==> src/rtl/pipe_stage_reg.sv <==
// Inter-stage pipeline register with valid/ready handshake, one-entry skid buffer and flush.
// Optional statistics counters (stall_cnt, flush_cnt) are enabled by defining PIPE_STAGE_STATS_EN.
module pipe_stage_reg #(
    parameter int DATA_W  = 32,
    parameter int INSTR_W = 32,
    parameter int CTRL_W  = 8,
    parameter int STAT_W  = 16
) (
    input  logic               clk,
    input  logic               rst,
    input  logic               in_valid,
    output logic               in_ready,
    input  logic [DATA_W-1:0]  in_data,
    input  logic [INSTR_W-1:0] in_instr,
    input  logic [CTRL_W-1:0]  in_ctrl,
    input  logic               flush,
    output logic               out_valid,
    input  logic               out_ready,
    output logic [DATA_W-1:0]  out_data,
    output logic [INSTR_W-1:0] out_instr,
    output logic [CTRL_W-1:0]  out_ctrl
`ifdef PIPE_STAGE_STATS_EN
    ,
    output logic [STAT_W-1:0]  stall_cnt,
    output logic [STAT_W-1:0]  flush_cnt
`endif
);

    logic               main_vld_p1;
    logic               skid_vld_p1;
    logic [DATA_W-1:0]  main_data_p1;
    logic [INSTR_W-1:0] main_instr_p1;
    logic [CTRL_W-1:0]  main_ctrl_p1;
    logic [DATA_W-1:0]  skid_data_p1;
    logic [INSTR_W-1:0] skid_instr_p1;
    logic [CTRL_W-1:0]  skid_ctrl_p1;

    logic accept;
    logic drain;
    logic load_main;
    logic load_skid;

    assign accept = in_valid & ~skid_vld_p1;
    assign drain  = main_vld_p1 & out_ready;

    // In SKID the main slot refills from skid; otherwise from the input when main is free or draining.
    assign load_main = skid_vld_p1 ? drain : (accept & (~main_vld_p1 | drain));
    assign load_skid = ~skid_vld_p1 & accept & main_vld_p1 & ~drain;

    // ---- stage boundary: valid bits ----
    always_ff @(posedge clk) begin
        if (rst) begin
            main_vld_p1 <= 1'b0;
            skid_vld_p1 <= 1'b0;
        end else if (flush) begin
            main_vld_p1 <= 1'b0;
            skid_vld_p1 <= 1'b0;
        end else if (skid_vld_p1) begin
            if (drain) skid_vld_p1 <= 1'b0;
        end else if (accept) begin
            main_vld_p1 <= 1'b1;
            if (main_vld_p1 && !drain) skid_vld_p1 <= 1'b1;
        end else if (drain) begin
            main_vld_p1 <= 1'b0;
        end
    end

    // ---- stage boundary: payload (loads during flush are harmless, valid is cleared) ----
    always_ff @(posedge clk) begin
        if (rst) begin
            main_data_p1  <= '0;
            main_instr_p1 <= '0;
            main_ctrl_p1  <= '0;
            skid_data_p1  <= '0;
            skid_instr_p1 <= '0;
            skid_ctrl_p1  <= '0;
        end else begin
            if (load_main) begin
                main_data_p1  <= skid_vld_p1 ? skid_data_p1  : in_data;
                main_instr_p1 <= skid_vld_p1 ? skid_instr_p1 : in_instr;
                main_ctrl_p1  <= skid_vld_p1 ? skid_ctrl_p1  : in_ctrl;
            end
            if (load_skid) begin
                skid_data_p1  <= in_data;
                skid_instr_p1 <= in_instr;
                skid_ctrl_p1  <= in_ctrl;
            end
        end
    end

    assign in_ready  = ~skid_vld_p1;
    assign out_valid = main_vld_p1;
    assign out_data  = main_data_p1;
    assign out_instr = main_instr_p1;
    assign out_ctrl  = main_vld_p1 ? main_ctrl_p1 : '0;

`ifdef PIPE_STAGE_STATS_EN
    function automatic logic [STAT_W-1:0] sat_add(input logic [STAT_W-1:0] a,
                                                  input logic [1:0]        inc);
        logic [STAT_W:0] sum;
        sum = {1'b0, a} + (STAT_W+1)'(inc);
        return sum[STAT_W] ? {STAT_W{1'b1}} : sum[STAT_W-1:0];
    endfunction

    logic [1:0] discard;
    logic       stalled;

    // Entries lost on a flush: a non-draining main, the skid, and a dropped accept (never all three).
    assign stalled = main_vld_p1 & ~out_ready;
    assign discard = {1'b0, stalled} + {1'b0, skid_vld_p1} + {1'b0, accept};

    always_ff @(posedge clk) begin
        if (rst) begin
            stall_cnt <= '0;
            flush_cnt <= '0;
        end else begin
            stall_cnt <= sat_add(stall_cnt, {1'b0, stalled});
            if (flush) flush_cnt <= sat_add(flush_cnt, discard);
        end
    end
`else
    logic [STAT_W-1:0] unused_stat_w;
    assign unused_stat_w = '0;
`endif

endmodule

==> config.mk <==
export PLATFORM = ihp-sg13g2
export DESIGN_NAME = pipe_stage_reg
export DESIGN_NICKNAME = d
export VERILOG_FILES = /design/src/rtl/pipe_stage_reg.sv
export SDC_FILE = /design/constraint.sdc
export NUM_CORES = 1
export LEC_CHECK = 0
export BUFFER_PORTS_ARGS = -buffer_cell sg13g2_buf_4
export CAP_MARGIN = 10
export CORE_MARGIN = 25
export CORE_UTILIZATION = 30
export CTS_CLUSTER_DIAMETER = 60
export DETAILED_ROUTE_END_ITERATION = 16
export MAX_ROUTING_LAYER = Metal4
export PLACE_DENSITY = 0.45
export SKIP_LAST_GASP = 1
export SYNTH_ARGS = -nofsm -noshare
export SYNTH_HDL_FRONTEND = slang
export SYNTH_SLANG_ARGS = --single-unit
==> constraint.sdc <==
create_clock -name clk -period 1.3 [get_ports clk]
set_input_delay 0.39 -clock clk [delete_from_list [all_inputs] [get_ports clk]]
set_output_delay 0.39 -clock clk [all_outputs]
set_load 0.1 [all_outputs]
# Word-level counts from Yosys, hierarchy flattened
# Index checks and enable logic that the tools add are counted.
# classes
n_mux	11
bitwise	10
reduce_logical	5
# op_table
op	count
$mux 32	2
$mux 8	2
$mux 1	7
$and 1x1->1	6
$not 1->1	3
$reduce_and 2->1	1
$reduce_bool 2->1	1
$reduce_or 2->1	1
$logic_and 1x1->1	1
$logic_not 1->1	1
$or 1x1->1	1
# word_totals
reg_bits	146
input_bits	77

# Logic depth before layout (Yosys ltp)
# Gate-level depths: netlist of the first run.
# logic_depth
depth_word	6
mapped_depth	7
depth_no_buf	3

# Worst setup path before layout of the first run
# No wires, ideal clock.
# synth_timing
kind	reg2out
start	register main_vld_p1, in the netlist out_valid
end	output out_ctrl[7]
arrival_time_ns	1.086
required_ns	0.910
slack_ns	-0.176
stages_incl_launch_ff	3
n_path_buf	1
path_cell_list	dfrbpq_1 buf_1 and2_1
# synth_between
elab_chain_len	1
# synth_lines
element	line	source
start, declared	29	logic main_vld_p1;
start signal, assigned	53	main_vld_p1 <= 1'b0;
start signal, assigned	56	main_vld_p1 <= 1'b0;
start signal, assigned	61	main_vld_p1 <= 1'b1;
$mux 8	95	assign out_ctrl = main_vld_p1 ? main_ctrl_p1 : '0;
end, declared	21	output logic [CTRL_W-1:0] out_ctrl
# No other way between the ends.

# Final worst setup path of the first run
# layout_timing
start	register main_vld_p1, in the netlist out_valid
end	output out_ctrl[3]
# The elaborated chain is that of the path after synthesis.

==> results of run 1 <==
power by group through the flow:
stage | sequential, mW | combinational, mW | clock, mW
after detailed placement | 6.39 | 1.40 | 0
after floorplan | 6.76 | 0.556 | 0
after global routing | 6.35 | 1.51 | 5.70
after global placement | 6.39 | 1.40 | 0
after CTS | 6.34 | 1.41 | 5.47
final | 6.34 | 1.40 | 5.37
per-stage QoR:
| stage | area [sq um] | TNS, ns | instances | util |
|---|---|---|---|---|
| detailed placement | 18200 | 0 | 1191 | 0.377 |
| floorplan | 15700 | 0 | 978 | - |
| finish | 20000 | 0 | 1260 | 0.413 |
| CTS | 19900 | -0.205 | 1256 | 0.412 |
| global placement | 18200 | 0 | 1191 | 0.377 |
| global route | 20000 | -0.368 | 1260 | 0.413 |
timing repair:
| action | CTS | global route |
|---|---|---|
| endpoints found under the setup margin | 10 | 19 |
| gates resized for setup | 15 | 1 |
| setup buffers | 2 | 4 |
| cloned | 0 | 0 |
Yosys cell counts:
cell	number
buf_1	30
a21o_1	72
buf_4	25
nand3_1	144
buf_8	17
buf_2	11
nand2b_1	2
a221oi_1	1
buf_16	7
a21oi_1	144
dfrbpq_1	146
or2_1	2
tiehi	1
o21ai_1	72
inv_1	73
mux2_1	72
nand2_1	1
and2_1	9
nor2_1	2
mux2_2	1
a22oi_1	1
logic make-up after synthesis:
| group | count (synthesis) |
|---|---|
| AND/OR/NAND/NOR | 160 |
| AO/OA/AOI/OAI | 290 |
| other | 1 |
| flip-flops | 146 |
| multiplexers | 73 |
| buffers and inverters | 163 |
worst paths after layout:
kind | slack, ns | depth (start not counted) | start | to
worst max-delay path | 0.02 | 3 | out_valid | out_ctrl[3]
worst max register to register | 0.11 | 8 | out_valid | out_data[4]
worst min-delay path | 0.20 | 3 | in_instr[4] | skid_instr_p1[4]
worst min register to register | 0.30 | 2 | skid_instr_p1[12] | skid_instr_p1[12]
worst max-delay path: stages (launching register included):
cell and delay (ns):
dfrbpq_2 0.21, buf_8 0.09, and2_2 0.11, buf_8 0.11
sequential cells by signal, indices dropped and copies added (netlist names):
signal and cells:
main_ctrl_p1 8, out_data 32, out_instr 32, out_valid 1, skid_ctrl_p1 8, skid_data_p1 32
skid_instr_p1 32, skid_vld_p1 1
layer usage:
metal   wire length [microns]  GRT usage  up-vias  part of all wire
Metal1                      -          -     3721                 -
Metal2                  18200      0.148     3002              0.54
Metal3                  15300      0.101       45              0.45
Metal4                    220   0.000649        0            0.0065
Metal5                      0          -        -                 0
cell type report:
type,count,area [sq um],area share
Clock buffer,49,1500,0.0753
Clock inverter,14,76.2,0.00382
Inverter,73,399,0.0200
Multi-Input combinational cell,523,5690,0.285
Sequential cell,146,7160,0.358
Tie cell,146,1060,0.0531
Timing Repair Buffer,309,4080,0.204
==> metrics.txt, run 1 <==
status finished, violations left; failing checks max-fanout violations; Setup Viol. Count Final 0; post-synthesis compound-gate area fraction 0.198; Syn Inst Count 833; Net Sw Frac 0.199; pwr dens 656 nW/um^2; Max Fclk 779 MHz; Combinational Power Share 0.107; DR vias 6768; XOR/XNOR Fraction of Synth Area 0; Final Slew Violations 0; clk root buf buf_8; Avg WL per Cell 26.8 microns; starting DRC count in detailed routing 174; filler instances 3045; Worst-Skew Late Latency 0.37 ns; # H-tree levels 5; Static Leak 1900 nW; fin crit period 1.28 ns; max-fanout violation count 1; Antenna diodes 0; vias in the first global route 7582; Post-CTS Hold Buffers 0; CP endpoint kind output port; Synth top area share 0.489; Clk pwr share 0.410; largest net degree at the start of global routing 17; die area 73300 sq um; RSZ-0062 raised after global routing true; Starting Density 0.303; share of post-route cells with drive strength above 1 0.225; HPWL after DPL 26200 microns; pre-CTS setup slack 0.0331 ns; Max clock buf depth 3; Remaining Overflow, GRT 0; Tap Cells 0; I/O Pins 151; simple-gate share of the synthesized area 0.0989; Yosys cell types 21; YS warnings 1; Core ar. 48300 sq um; DRT Pass-1 Iters 4; Rel. slew slack 0.900; final total power 13.1 mW; CTS buffer count 49; Max Cap Violations 0; Post-Syn Area 14600 sq um; first-pass GRT wire length 51400 microns; initial antenna violation count 0; worst slew pin tran 0.252 ns; worst hold slack 0.196 ns; drt total wl 33700 microns; Via-to-Cell Ratio 5.37; DRC violations left 0; Hold Vio Cnt, Final 0; Int Power 10.5 mW; antenna viol nets, final 0; Die W 271 microns; slack of the critical path 0.0163 ns; top post-synthesis cells by area dfrbpq_1 49%, a21oi_1 8.9%, mux2_1 8.9%, nand3_1 8.9%, a21o_1 6.3%; Synth area leader dfrbpq_1; worst vdd ir 8450 uV; NumNets Final 1325; Crit Path Max Fanout 8; WP data required 0.91 ns; total clock sinks 146; critical path type flop to output port; critical path startpoint category flop; post-synthesis sequential area ratio 0.489; Port Buffers 150; Clock transition at path regs 0.03 ns; multiplexer area fraction after synthesis 0.0907; commonest non-fill, non-tap cells in the layout 149 x buf_4, 146 x tiehi, 144 x nand3_1, 144 x a21oi_1, 144 x dfrbpq_1; number of synthesized register bits 146; CTS tree done; post-route clock period utilization 0.987; HP Class input port to flop; area growth from synthesis to layout 36.5%; Setup Skew 0.00500 ns; Total GRT Usage 0.0847; std cell rows 58; DIE HEIGHT 271 microns; routability cong. 0.628; most common cell after layout, fill and taps aside buf_4; syn_area_per_cell 17.6 sq um; Seq pwr share 0.484; largest family of logic cells by synthesized area compound AO/OA/AOI/OAI gates; WP data arrival 0.89 ns; P_sw 2.61 mW
(Power assumes the default switching activity.)
==> run 2: changes to the inputs <==
--- a/config.mk
+++ b/config.mk
@@ -8,11 +8,11 @@
 export BUFFER_PORTS_ARGS = -buffer_cell sg13g2_buf_4
 export CAP_MARGIN = 10
 export CORE_MARGIN = 25
-export CORE_UTILIZATION = 30
+export CORE_UTILIZATION = 57
 export CTS_CLUSTER_DIAMETER = 60
 export DETAILED_ROUTE_END_ITERATION = 16
 export MAX_ROUTING_LAYER = Metal4
-export PLACE_DENSITY = 0.45
+export PLACE_DENSITY = 0.79
 export SKIP_LAST_GASP = 1
 export SYNTH_ARGS = -nofsm -noshare
 export SYNTH_HDL_FRONTEND = slang
==> run 2 against run 1 <==
Effect of this change: clock power decreased by 2%; register-to-register slack lost 0.02 ns; first-iteration DRC count rose to 3.1 times the previous value; largest power group unchanged; the flow still finishes with violations (max-fanout violations); global-route usage up 4.8 points; non-clock buffer count up 3; flip-flop and latch count unchanged; fmax fell by 0.66%; sequential share of layout area is 0.39 points higher; largest cell class unchanged.
==> metrics.txt, run 2 (synthesized netlist as in run 1, its figures left out) <==
worst vdd ir 22400 uV; starting DRC count in detailed routing 534; DIE HEIGHT 210 microns; drt total wl 32100 microns; CTS tree done; fin crit period 1.29 ns; DR vias 7148; GRT Max-Usage Layer Metal2; most common cell after layout, fill and taps aside tiehi; critical path startpoint category flop; failing checks max-fanout violations; Antenna diodes 0; grt Metal4 use 0.00323; post-route clock period utilization 0.994; HPWL after DPL 24800 microns; Metal2 Track Usage GR 0.254; pwr dens 658 nW/um^2; Setup Viol. Count Final 0; setup_tns 0 ns; max-fanout violation count 1; RSZ-0062 raised after global routing true; area growth from synthesis to layout 35.1%; wire length on Metal2 18200 microns; worst flop-to-flop path endpoint out_instr[0]; worst slew pin tran 0.243 ns; WP data required 0.91 ns; Cells after DPL 1195; DR WL Metal3 12900 microns; Max Cap Violations 0; Core ar. 24700 sq um; Total GRT Usage 0.133; commonest non-fill, non-tap cells in the layout 146 x tiehi, 145 x buf_4, 144 x nand3_1, 144 x a21oi_1, 144 x dfrbpq_1; CTS buffer count 49; largest net degree at the start of global routing 17; CP endpoint kind output port; WP data arrival 0.90 ns; worst setup path end out_ctrl[6]; std cell rows 41; Final Slew Violations 0; first-pass GRT wire length 50300 microns; DRT Pass-1 Iters 5; Worst R2R Path Depth 6; reg2reg setup slack 0.09 ns; Hold Vio Cnt, Final 0; I/O Pins 151; Via-to-Cell Ratio 5.66; Static Leak 477 nW; Clk pwr share 0.406; P_sw 2.53 mW; die area 44200 sq um; Seq pwr share 0.488; Combinational Power Share 0.106; Int Power 10.5 mW; Avg WL per Cell 25.4 microns; initial antenna violation count 0; NumNets Final 1328; Clock transition at path regs 0.03 ns; Max Fclk 774 MHz; total clock sinks 146; Starting Density 0.592; Crit Path Max Fanout 6; DR WL Metal4 980 microns; Port Buffers 150; Worst R2R Start skid_vld_p1; # H-tree levels 5; hold path depth 3; Setup Skew 0.00512 ns; Worst-Skew Late Latency 0.37 ns; non-filler cells in the finished layout 1263; HP Class input port to flop; Net Sw Frac 0.195; Setup crit start out_valid; critical path type flop to output port; Remaining Overflow, GRT 0; Tap Cells 0; antenna viol nets, final 0; DRC violations left 0; share of post-route cells with drive strength above 1 0.213; Max clock buf depth 3; Rel. slew slack 0.903; Die W 210 microns; clk root buf buf_8; routability cong. 0.626; vias in the first global route 7421; status finished, violations left; GR Util Metal3 0.140
run 2: final cells by class:
type / instances / area, sq um
inverter: 73 / 399
clock inverter: 14 / 76.2
clock buffer: 49 / 1500
sequential: 146 / 7160
fill: 984 / 4940
tie: 146 / 1060
multi-input combinational: 523 / 5690
timing repair buffer: 312 / 3870
run 2: worst min path at each step:
stage | startpoint | to | slack [ns]
6_report | in_instr[1] | skid_instr_p1[1] | 0.20
5_1_grt | in_data[6] | skid_data_p1[6] | 0.17
4_1_cts | in_instr[16] | skid_instr_p1[16] | 0.17
3_5_place_dp | skid_data_p1[25] | skid_data_p1[25] | 0.30
3_3_place_gp | skid_instr_p1[0] | skid_instr_p1[0] | 0.29
2_1_floorplan | skid_ctrl_p1[0] | skid_ctrl_p1[0] | 0.29
run 2: stage by stage:
| step | hold slack (ns) | utilization | setup slack (ns) | area (sq um) | power [mW] |
|---|---|---|---|---|---|
| 2_1_floorplan | 0.285 | - | 0.114 | 15700 | 7.32 |
| 3_3_place_gp | 0.293 | 0.728 | 0.0528 | 18000 | 7.71 |
| 3_5_place_dp | 0.296 | 0.728 | -0.0684 | 18000 | 7.73 |
| 4_1_cts | 0.174 | 0.797 | -0.0183 | 19700 | 13.0 |
| 5_1_grt | 0.168 | 0.800 | -0.0521 | 19800 | 13.4 |
| 6_report | 0.195 | 0.800 | 0.00778 | 19800 | 13.0 |
run 2: routing by layer:
metal   part of all wire  vias to the layer above
Metal1                 -                     3742
Metal2              0.57                     3248
Metal3              0.40                      158
Metal4             0.031                        0
Metal5                 0                        -
run 2: power groups by stage:
stage          logic (mW)  registers (mW)  clock network (mW)
2_1_floorplan       0.556            6.76                   0
3_3_place_gp         1.33            6.38                   0
3_5_place_dp         1.34            6.39                   0
4_1_cts              1.36            6.34                5.31
5_1_grt              1.46            6.35                5.55
6_report             1.37            6.34                5.28
run 2: worst max-delay path: stages (launching register included):
cell and delay (ns):
dfrbpq_2 0.22, buf_8 0.10, and2_2 0.10, buf_8 0.10
run 2: repair_timing:
action                                  CTS  global route
gates resized for setup                  16             3
hold buffers                              0             0
endpoints found under the setup margin   10            12
setup buffers                             2             3
==> run 3: changes to the inputs <==
--- a/config.mk
+++ b/config.mk
@@ -8,11 +8,13 @@
 export BUFFER_PORTS_ARGS = -buffer_cell sg13g2_buf_4
 export CAP_MARGIN = 10
 export CORE_MARGIN = 25
-export CORE_UTILIZATION = 57
+export CORE_UTILIZATION = 51
 export CTS_CLUSTER_DIAMETER = 60
 export DETAILED_ROUTE_END_ITERATION = 16
+export GPL_ROUTABILITY_DRIVEN = 0
+export HOLD_SLACK_MARGIN = 0.08
 export MAX_ROUTING_LAYER = Metal4
-export PLACE_DENSITY = 0.79
+export PLACE_DENSITY = 0.75
 export SKIP_LAST_GASP = 1
 export SYNTH_ARGS = -nofsm -noshare
 export SYNTH_HDL_FRONTEND = slang
==> constraint.sdc (replaced) <==
create_clock -name clk -period 1.1 [get_ports clk]
set_input_delay 0.33 -clock clk [delete_from_list [all_inputs] [get_ports clk]]
set_output_delay 0.33 -clock clk [all_outputs]
set_load 0.1 [all_outputs]
==> run 3 against run 2 <==
Effect of this change: the flow finishes with violations (max-fanout violations, negative setup slack); final area increased by 6.6%; worst hold slack got worse by 0.059 ns; final cell count increased by 0.79%; clock-buffer cell count unchanged; flip-flop and latch count unchanged; setup slack got worse by 0.14 ns; critical path type unchanged; critical endpoint is now out_ctrl[7]; largest cell class unchanged.
==> metrics.txt, run 3 (synthesized netlist as in run 1, its figures left out) <==
status finished, violations left; failing checks max-fanout violations, negative setup slack; Core ar. 28000 sq um; die area 48100 sq um; fin area 21100 sq um; Static Leak 647 nW; antenna viol nets, final 0; multi-input logic area 5700 sq um; slack of the critical path -0.131 ns; DRC violations left 0; critical path type flop to output port; fin crit period 1.23 ns; Port Buffers 150; starting DRC count in detailed routing 347; most common cell after layout, fill and taps aside tiehi; pre-CTS setup slack -0.168 ns; area growth from synthesis to layout 44.0%; Max clock buf depth 3; worst vdd ir 17400 uV; Hold Vio Cnt, Final 0; Setup Viol. Count Final 9; FF+latch area 7160 sq um; Worst R2R Start skid_vld_p1; Avg WL per Cell 25.5 microns; Setup Skew 0.00557 ns; initial antenna violation count 0; Post-CTS Hold Buffers 0; DIE HEIGHT 219 microns; # H-tree levels 5; Max Fclk 813 MHz; max-fanout violation count 1; cells along the critical path buf_8 > and2_2 > buf_16; Final Slew Violations 0; hold_sp in_data[10]; Setup crit start out_valid; Antenna diodes 0; largest net degree at the start of global routing 17; NumNets Final 1338; clk root buf buf_8; Remaining Overflow, GRT 0; Via-to-Cell Ratio 5.59; DRT Pass-1 Iters 4; first-pass GRT wire length 49900 microns; Worst-Skew Late Latency 0.37 ns; CP endpoint kind output port; CTS buffer count 49; Rel. slew slack 0.931; DR vias 7115; HPWL after DPL 24700 microns; Starting Density 0.522; Crit-path slowest cell dfrbpq_2; Tap Cells 0; post-route clock period utilization 1.12; filler instances 1165; drt total wl 32500 microns; HP Class input port to flop; Post-DP Area 18400 sq um; CP peak stage delay 0.21 ns; Die W 219 microns; CTS tree done; total clock sinks 146; critical path startpoint category flop; std cell rows 44; Total GRT Usage 0.123; setup_tns -1.02 ns; RSZ-0062 raised after global routing true; vias in the first global route 7318; pwr dens 741 nW/um^2; worst slew pin tran 0.174 ns; Clock transition at path regs 0.03 ns; Crit Path Max Fanout 4; WP data required 0.77 ns; commonest non-fill, non-tap cells in the layout 146 x tiehi, 144 x nand3_1, 144 x a21oi_1, 142 x buf_8, 140 x dfrbpq_1; I/O Pins 151; WP data arrival 0.90 ns; share of post-route cells with drive strength above 1 0.258; Max Cap Violations 0
[run 3: cell types whose count changed in the layout (fill, tap and decap cells not counted), sizes merged]
cell	previous run	this run
buf	361	371
[run 3: metal layers]
| layer | track usage | wire (microns) | up-vias |
|---|---|---|---|
| Metal1 | - | - | 3754 |
| Metal2 | 0.234 | 18500 | 3233 |
| Metal3 | 0.131 | 13200 | 128 |
| Metal4 | 0.00311 | 866 | 0 |
| Metal5 | - | 0 | - |
[run 3: worst max-delay path: cells and delay by family (launching register included)]
family        cells  cell delay [ns]
buf+inv           2             0.19
flops             1             0.21
simple gates      1             0.13
[run 3: stage by stage]
step                hold WS [ns]  total power [mW]   util  instances
floorplan                  0.285              8.65      -        978
global placement           0.290              9.18  0.656       1196
detailed placement         0.294              9.20  0.657       1198
CTS                        0.112              15.5  0.724       1264
global route               0.105              16.0  0.752       1273
finish                     0.136              15.6  0.752       1273
[run 3: final cells by class]
class / instances / area share
multi-input combinational: 523 / 0.271
inverter: 73 / 0.0195
tie: 146 / 0.0503
clock buffer: 49 / 0.0714
timing repair buffer: 322 / 0.245
sequential: 146 / 0.340
clock inverter: 14 / 0.00362
[run 3: worst paths after layout]
kind | endpoint | depth (start not counted) | slack [ns]
hold reg to reg | skid_data_p1[10] | 2 | 0.30
setup reg to reg | out_instr[5] | 7 | 0.05
setup / recovery | out_ctrl[7] | 3 | -0.13
hold / removal | skid_data_p1[10] | 3 | 0.14
[run 3: timing repair]
action,CTS,global route
pin swaps,1,6
setup buffers,3,9
endpoints found under the setup margin,17,177
resized for setup,28,90
[run 3: power by group]
part / switching (mW) / internal (mW) / total (mW)
logic: 1.04 / 0.789 / 1.83
registers: 0.0881 / 7.43 / 7.52
clock network: 1.92 / 4.35 / 6.26
total: 3.04 / 12.6 / 15.6
